<file path="config.mk">
export PLATFORM = ihp-sg13g2
export DESIGN_NAME = axi4_lite_read_slave_flat
export DESIGN_NICKNAME = d
export VERILOG_FILES = /design/src/rtl/axi4_lite_read_slave_pkg.sv /design/src/rtl/axi4_lite_read_slave_if.sv /design/src/rtl/axi4_lite_read_slave.sv /design/src/flat_wrapper.sv
export SDC_FILE = /design/constraint.sdc
export NUM_CORES = 1
export LEC_CHECK = 0
export BUFFER_PORTS_ARGS = -buffer_cell sg13g2_buf_2
export CAP_MARGIN = 20
export CORE_UTILIZATION = 25
export CTS_CLUSTER_SIZE = 4
export DETAILED_ROUTE_END_ITERATION = 10
export PLACE_DENSITY = 0.44
export SYNTH_ARGS = -nofsm -noshare
export SYNTH_HDL_FRONTEND = slang
export SYNTH_SLANG_ARGS = --single-unit
</file>
<file path="constraint.sdc">
create_clock -name clk -period 1.5 [get_ports clk]
set_input_delay 0.375 -clock clk [delete_from_list [all_inputs] [get_ports clk]]
set_output_delay 0.375 -clock clk [all_outputs]
set_load 0.02 [all_outputs]
</file>
<file path="src/rtl/axi4_lite_read_slave_pkg.sv">
// Shared AXI4-Lite definitions: response codes and the read-responder state set.
// Used by the read slave, the existing read master and future write blocks.
package axi4_lite_pkg;

  localparam logic [1:0] RESP_OKAY   = 2'b00;
  localparam logic [1:0] RESP_EXOKAY = 2'b01;
  localparam logic [1:0] RESP_SLVERR = 2'b10;
  localparam logic [1:0] RESP_DECERR = 2'b11;

  typedef enum logic [1:0] {
    ST_IDLE,
    ST_LOCAL_REQ,
    ST_RESP
  } s_axi_read_states;

endpackage

</file>
<file path="src/rtl/axi4_lite_read_slave_if.sv">
// AXI4-Lite read channel plus the local req/ack read port seen by the read slave.
// The slave modport is the responder view; master is the requester/memory view.
interface axi4_lite_read_slave_if #(
  parameter int ADDR_WIDTH = 32,
  parameter int DATA_WIDTH = 32
);

  logic [ADDR_WIDTH-1:0] S_AXI_ARADDR;
  logic                  S_AXI_ARVALID;
  logic                  S_AXI_ARREADY;
  logic [DATA_WIDTH-1:0] S_AXI_RDATA;
  logic [1:0]            S_AXI_RRESP;
  logic                  S_AXI_RVALID;
  logic                  S_AXI_RREADY;

  logic                  mem_rd_req;
  logic [ADDR_WIDTH-1:0] mem_rd_addr;
  logic                  mem_rd_ack;
  logic [DATA_WIDTH-1:0] mem_rd_data;
  logic                  mem_rd_err;

  modport slave (
    input  S_AXI_ARADDR,
    input  S_AXI_ARVALID,
    output S_AXI_ARREADY,
    output S_AXI_RDATA,
    output S_AXI_RRESP,
    output S_AXI_RVALID,
    input  S_AXI_RREADY,
    output mem_rd_req,
    output mem_rd_addr,
    input  mem_rd_ack,
    input  mem_rd_data,
    input  mem_rd_err
  );

  modport master (
    output S_AXI_ARADDR,
    output S_AXI_ARVALID,
    input  S_AXI_ARREADY,
    input  S_AXI_RDATA,
    input  S_AXI_RRESP,
    input  S_AXI_RVALID,
    output S_AXI_RREADY,
    input  mem_rd_req,
    input  mem_rd_addr,
    output mem_rd_ack,
    output mem_rd_data,
    output mem_rd_err
  );

endinterface

</file>
<file path="src/rtl/axi4_lite_read_slave.sv">
// AXI4-Lite read responder: decodes one AR at a time against an address window,
// forwards in-window reads to a local req/ack port and answers with DECERR/SLVERR/OKAY.
module axi4_lite_read_slave
  import axi4_lite_pkg::*;
#(
  parameter int                    ADDR_WIDTH     = 32,
  parameter int                    DATA_WIDTH     = 32,
  parameter logic [ADDR_WIDTH-1:0] BASE_ADDR      = 32'h0000_0000,
  parameter logic [ADDR_WIDTH-1:0] ADDR_RANGE     = 32'h0000_1000,
  parameter int                    TIMEOUT_CYCLES = 16
) (
  input  logic                   clk,
  input  logic                   rst_n,
  axi4_lite_read_slave_if.slave  bus
);

  localparam int BYTE_LSB = $clog2(DATA_WIDTH / 8);
  localparam int CNT_W    = (TIMEOUT_CYCLES > 2) ? $clog2(TIMEOUT_CYCLES) : 1;
  localparam logic [CNT_W-1:0] CNT_LAST = CNT_W'(TIMEOUT_CYCLES - 1);

  if (TIMEOUT_CYCLES < 2) begin : g_bad_timeout
    $error("TIMEOUT_CYCLES must be at least 2");
  end
  if (DATA_WIDTH != 32 && DATA_WIDTH != 64) begin : g_bad_width
    $error("DATA_WIDTH must be 32 or 64");
  end
  if ((ADDR_RANGE & (ADDR_RANGE - 1'b1)) != '0) begin : g_bad_range
    $error("ADDR_RANGE must be a power of two");
  end
  if ((BASE_ADDR & (ADDR_RANGE - 1'b1)) != '0) begin : g_bad_base
    $error("BASE_ADDR must be aligned to ADDR_RANGE");
  end

  s_axi_read_states      state_reg, state_next;
  logic [CNT_W-1:0]      cnt_reg, cnt_next;
  logic                  arready_reg, arready_next;
  logic                  rvalid_reg, rvalid_next;
  logic [DATA_WIDTH-1:0] rdata_reg, rdata_next;
  logic [1:0]            rresp_reg, rresp_next;
  logic                  req_reg, req_next;
  logic [ADDR_WIDTH-1:0] mem_addr_reg, mem_addr_next;

  // Decode in ADDR_WIDTH+1 bits so a window touching the top of the map cannot wrap.
  logic [ADDR_WIDTH:0]   addr_ext;
  logic [ADDR_WIDTH:0]   base_ext;
  logic [ADDR_WIDTH:0]   limit_ext;
  logic                  in_window;
  logic [ADDR_WIDTH-1:0] offset;
  logic [ADDR_WIDTH-1:0] offset_aligned;

  assign addr_ext  = {1'b0, bus.S_AXI_ARADDR};
  assign base_ext  = {1'b0, BASE_ADDR};
  assign limit_ext = base_ext + {1'b0, ADDR_RANGE};
  assign in_window = (addr_ext >= base_ext) && (addr_ext < limit_ext);
  assign offset    = bus.S_AXI_ARADDR - BASE_ADDR;

  // Sub-word address bits are dropped; misaligned requests read the containing word.
  for (genvar gi = 0; gi < ADDR_WIDTH; gi++) begin : g_align
    if (gi < BYTE_LSB) begin : g_lo
      assign offset_aligned[gi] = 1'b0;
    end else begin : g_hi
      assign offset_aligned[gi] = offset[gi];
    end
  end

  always_comb begin
    state_next    = state_reg;
    cnt_next      = cnt_reg;
    arready_next  = arready_reg;
    rvalid_next   = rvalid_reg;
    rdata_next    = rdata_reg;
    rresp_next    = rresp_reg;
    req_next      = req_reg;
    mem_addr_next = mem_addr_reg;

    case (state_reg)
      ST_IDLE: begin
        arready_next = 1'b1;
        if (bus.S_AXI_ARVALID && arready_reg) begin
          arready_next = 1'b0;
          if (in_window) begin
            state_next    = ST_LOCAL_REQ;
            req_next      = 1'b1;
            mem_addr_next = offset_aligned;
            cnt_next      = '0;
          end else begin
            state_next  = ST_RESP;
            rvalid_next = 1'b1;
            rdata_next  = '0;
            rresp_next  = RESP_DECERR;
          end
        end
      end

      ST_LOCAL_REQ: begin
        // An ack on the final watchdog cycle still delivers its data.
        if (bus.mem_rd_ack) begin
          state_next  = ST_RESP;
          req_next    = 1'b0;
          cnt_next    = '0;
          rvalid_next = 1'b1;
          rdata_next  = bus.mem_rd_data;
          rresp_next  = bus.mem_rd_err ? RESP_SLVERR : RESP_OKAY;
        end else if (cnt_reg == CNT_LAST) begin
          state_next  = ST_RESP;
          req_next    = 1'b0;
          cnt_next    = '0;
          rvalid_next = 1'b1;
          rdata_next  = '0;
          rresp_next  = RESP_SLVERR;
        end else begin
          cnt_next = cnt_reg + CNT_W'(1);
        end
      end

      ST_RESP: begin
        if (bus.S_AXI_RREADY) begin
          state_next   = ST_IDLE;
          rvalid_next  = 1'b0;
          arready_next = 1'b1;
        end
      end

      default: begin
        state_next   = ST_IDLE;
        arready_next = 1'b0;
        rvalid_next  = 1'b0;
        req_next     = 1'b0;
        cnt_next     = '0;
      end
    endcase
  end

  always_ff @(posedge clk or negedge rst_n) begin
    if (!rst_n) begin
      state_reg    <= ST_IDLE;
      cnt_reg      <= '0;
      arready_reg  <= 1'b0;
      rvalid_reg   <= 1'b0;
      rdata_reg    <= '0;
      rresp_reg    <= RESP_OKAY;
      req_reg      <= 1'b0;
      mem_addr_reg <= '0;
    end else begin
      state_reg    <= state_next;
      cnt_reg      <= cnt_next;
      arready_reg  <= arready_next;
      rvalid_reg   <= rvalid_next;
      rdata_reg    <= rdata_next;
      rresp_reg    <= rresp_next;
      req_reg      <= req_next;
      mem_addr_reg <= mem_addr_next;
    end
  end

  assign bus.S_AXI_ARREADY = arready_reg;
  assign bus.S_AXI_RVALID  = rvalid_reg;
  assign bus.S_AXI_RDATA   = rdata_reg;
  assign bus.S_AXI_RRESP   = rresp_reg;
  assign bus.mem_rd_req    = req_reg;
  assign bus.mem_rd_addr   = mem_addr_reg;

endmodule

</file>
<file path="src/flat_wrapper.sv">
// flat-port wrapper written by rule: the top's interface ports become plain ports
module axi4_lite_read_slave_flat import axi4_lite_pkg::*;
#(
  parameter int                    ADDR_WIDTH     = 32,
  parameter int                    DATA_WIDTH     = 32,
  parameter logic [ADDR_WIDTH-1:0] BASE_ADDR      = 32'h0000_0000,
  parameter logic [ADDR_WIDTH-1:0] ADDR_RANGE     = 32'h0000_1000,
  parameter int                    TIMEOUT_CYCLES = 16
)
  (clk, rst_n, bus_S_AXI_ARADDR, bus_S_AXI_ARVALID, bus_S_AXI_ARREADY, bus_S_AXI_RDATA, bus_S_AXI_RRESP, bus_S_AXI_RVALID, bus_S_AXI_RREADY, bus_mem_rd_req, bus_mem_rd_addr, bus_mem_rd_ack, bus_mem_rd_data, bus_mem_rd_err);
  axi4_lite_read_slave_if #(.ADDR_WIDTH(ADDR_WIDTH), .DATA_WIDTH(DATA_WIDTH)) bus_i ();
  input  logic clk;
  input  logic rst_n;
  input wire logic [$bits(bus_i.S_AXI_ARADDR)-1:0] bus_S_AXI_ARADDR;
  input wire logic [$bits(bus_i.S_AXI_ARVALID)-1:0] bus_S_AXI_ARVALID;
  output wire logic [$bits(bus_i.S_AXI_ARREADY)-1:0] bus_S_AXI_ARREADY;
  output wire logic [$bits(bus_i.S_AXI_RDATA)-1:0] bus_S_AXI_RDATA;
  output wire logic [$bits(bus_i.S_AXI_RRESP)-1:0] bus_S_AXI_RRESP;
  output wire logic [$bits(bus_i.S_AXI_RVALID)-1:0] bus_S_AXI_RVALID;
  input wire logic [$bits(bus_i.S_AXI_RREADY)-1:0] bus_S_AXI_RREADY;
  output wire logic [$bits(bus_i.mem_rd_req)-1:0] bus_mem_rd_req;
  output wire logic [$bits(bus_i.mem_rd_addr)-1:0] bus_mem_rd_addr;
  input wire logic [$bits(bus_i.mem_rd_ack)-1:0] bus_mem_rd_ack;
  input wire logic [$bits(bus_i.mem_rd_data)-1:0] bus_mem_rd_data;
  input wire logic [$bits(bus_i.mem_rd_err)-1:0] bus_mem_rd_err;
  assign bus_i.S_AXI_ARADDR = bus_S_AXI_ARADDR;
  assign bus_i.S_AXI_ARVALID = bus_S_AXI_ARVALID;
  assign bus_S_AXI_ARREADY = bus_i.S_AXI_ARREADY;
  assign bus_S_AXI_RDATA = bus_i.S_AXI_RDATA;
  assign bus_S_AXI_RRESP = bus_i.S_AXI_RRESP;
  assign bus_S_AXI_RVALID = bus_i.S_AXI_RVALID;
  assign bus_i.S_AXI_RREADY = bus_S_AXI_RREADY;
  assign bus_mem_rd_req = bus_i.mem_rd_req;
  assign bus_mem_rd_addr = bus_i.mem_rd_addr;
  assign bus_i.mem_rd_ack = bus_mem_rd_ack;
  assign bus_i.mem_rd_data = bus_mem_rd_data;
  assign bus_i.mem_rd_err = bus_mem_rd_err;
  axi4_lite_read_slave #(.ADDR_WIDTH(ADDR_WIDTH), .DATA_WIDTH(DATA_WIDTH), .BASE_ADDR(BASE_ADDR), .ADDR_RANGE(ADDR_RANGE), .TIMEOUT_CYCLES(TIMEOUT_CYCLES)) u_core (.clk(clk), .rst_n(rst_n), .bus(bus_i));
endmodule
</file>
==> impl_metrics.tcl <==
set metrics [dict create \
    status "finished, violations left" \
    violations "max-fanout violations" \
    drt_pre_antenna_iters 4 \
    r2r-end "u_core.bus.S_AXI_RDATA[10]" \
    cap_violations 0 \
    viasPerCell 5.21 \
    netlist_area_mm2 0.00538 \
    pin_count 139 \
    synth_largest_area_cell "dfrbpq_1" \
    wl_metal2_um 6380 \
    synth_comb_area_leader "simple AND/OR/NAND/NOR gates" \
    die_area_mm2 0.0330 \
    drc_errors 0 \
    final_util 0.369 \
    cts_setup_buffers 0 \
    hold_viol_final 0 \
    arrival_ps 1490 \
    cts_sinks 73 \
    synth_area_per_cell_um2 21.6 \
    ys_top_cells_by_count "dfrbpq_1, a21o_1, and2_1" \
    rows 38 \
    start_util 0.256 \
    place.gp.congestion 0.539 \
    cts_tree "built" \
    power.density_mw_per_mm2 682 \
    grt_overflow 0 \
    syn_inst 249 \
    crit_type "primary input to register" \
    min_path_cells 3 \
    grt_max_degree 17 \
    synth_compound_area_frac 0.112 \
    ys_types 25 \
    peakVddDrop_mv 10.5 \
    critPathMaxFanout 8 \
    wl_per_cell_um 27.8 \
    rsz0062_at_grt "false" \
    cts_buffers 17 \
    final_nets 499 \
    final_layout_size_suffix_gt1_frac 0.392 \
    worst_pin_slew_ps 256 \
    core_mm2 0.0210 \
    slew_violations 0 \
    r2r_start "u_core.cnt_reg[2]" \
    highest-signal-layer "Metal4" \
    layout_min_cycle_time_ps 1320 \
    fillers 1325 \
    areaGrowthSynthToFinish_pct 43.9 \
    hold_end "u_core.bus.S_AXI_RRESP[1]" \
    dr_total_vias 2260 \
    ys_seq_area_frac 0.665 \
    die_w_um 182 \
    synth_xor_area_frac 0.00270 \
    route.metal4.wl_um 33 \
    yosys_warnings 1 \
    max_slew_margin 0.898 \
    drt-initial-drc-count 66 \
    largest_reg_flops 32 \
    rr_worst_depth 7 \
    ant_nets 0 \
    critPathRequiredTime_ps 1670 \
    synth-simple-area-share 0.149 \
    synthFlopType "dfrbpq_1" \
    postCtsHoldBufs 0 \
    fin_skew_ps 10.0 \
    dp_hpwl_um 9390 \
    synth_top_area_share 0.665 \
    p_leak_uw 0.883 \
    synthMuxAreaShare 0.0338 \
    globalRouteTotalUtil 0.0508 \
    io_buffers 134 \
    h-tree-depth 4 \
    min_path_type "primary input to register" \
    fin_tns_setup_ps 0 \
    worstSetupStartpointType "primary input" \
    fp.dieH_um 182 \
    diodes 0 \
    clockBufferDepth 2 \
    grt_first_pass_wirelength_um 18500 \
    clk_latency_ps 290 \
    crit_path_start "bus_S_AXI_ARADDR[15]" \
    synth.most_common_cell "dfrbpq_1" \
    grt_pass1_vias 2663 \
    ys_seq_elements 73 \
    setup_viol 0 \
    rrSetupSlack_ps 180 \
    min_from "bus_mem_rd_err" \
    drv_fanout 1 \
    crit_path_end_kind "register" \
    post-route-period-util 0.881 \
    antenna_found_initial 0 \
    routed-wl-metal3_um 5670 \
    tap_cells 0 \
    wl_um 12100 \
    root_buffer "buf_8" \
    fmax_ghz 0.757 \
    synthTopCellsByArea "dfrbpq_1, a21o_1, and2_1" \
    clk_pin_slew_ps 30 \
]
==> layout make-up <==
class,instances,area (um^2),area share
clock buffers,17,749,0.0968
clock inverters,7,38.1,0.00492
inverters,12,65.3,0.00844
multi-input cells,148,1610,0.208
flip-flops and latches,73,3580,0.462
tie cells,2,14.5,0.00188
repair buffers,175,1690,0.218
==> worst max-delay path: stages <==
cell and delay [ps]:
buf_2 60, nor4_1 160, nand4_1 150, buf_4 110
o21ai_1 140, buf_8 130, buf_8 70, buf_1 150
a21o_1 140
==> cell usage in the layout, fill, tap and decap left out, drive strengths merged, types with 2 or more instances in the layout <==
cell type and n:
inv 19, a221oi 2, nor2b 23, nand4 3, nand2 6, a21o 34, nand3 3, a21oi 3
nor3 4, o21ai 10, mux2 10, buf 192, tielo 2, nor4 6, a22oi 2, nor2 6
dfrbpq 73, and2 32
==> logic make-up after synthesis <==
logic type / Yosys count
AO/OA/AOI/OAI: 51
XOR/XNOR: 1
buffers and inverters: 27
flip-flops: 73
multiplexers: 10
other: 1
AND/OR/NAND/NOR: 86
==> per-stage QoR <==
stage               instance area (um^2)  total power [uW]  std cells  worst slack, ps  hold WS [ps]
finish                              7740              5280        434              179           266
global route                        7740              5460        434             18.4           244
CTS                                 7730              5350        434              152           248
detailed placement                  6940              3030        410             -143           265
global placement                    6930              3020        409            -25.0           264
floorplan                           5380              2820        250              135           298
==> per-layer routing <==
| layer | GRT usage | vias to the layer above |
|---|---|---|
| Metal1 | - | 1258 |
| Metal4 | 0 | 0 |
| Metal2 | 0.121 | 998 |
| Metal3 | 0.0855 | 4 |
| Metal5 | 0 | - |
==> worst max-delay path by stage <==
stage | to | slack (ps) | cells past startpoint
5_1_grt | u_core.bus.S_AXI_RDATA[11] | 20 | 9
2_1_floorplan | u_core.bus.mem_rd_addr[10] | 140 | 6
6_report | u_core.bus.S_AXI_RDATA[10] | 180 | 9
3_3_place_gp | u_core.bus.mem_rd_addr[11] | -20 | 8
3_5_place_dp | u_core.bus.S_AXI_RDATA[10] | -140 | 8
4_1_cts | u_core.bus.S_AXI_RDATA[11] | 150 | 8
==> timing repair <==
action / in CTS / in global routing
resized for setup: 0 / 1
setup endpoints to repair: 0 / 8
hold endpoints to repair: 0 / 0
==> where the power goes <==
group	switching [uW]	internal [uW]
sequential	14.1	2660
clock	673	1610
combinational	158	163
Power figures use the tool's default switching activity.
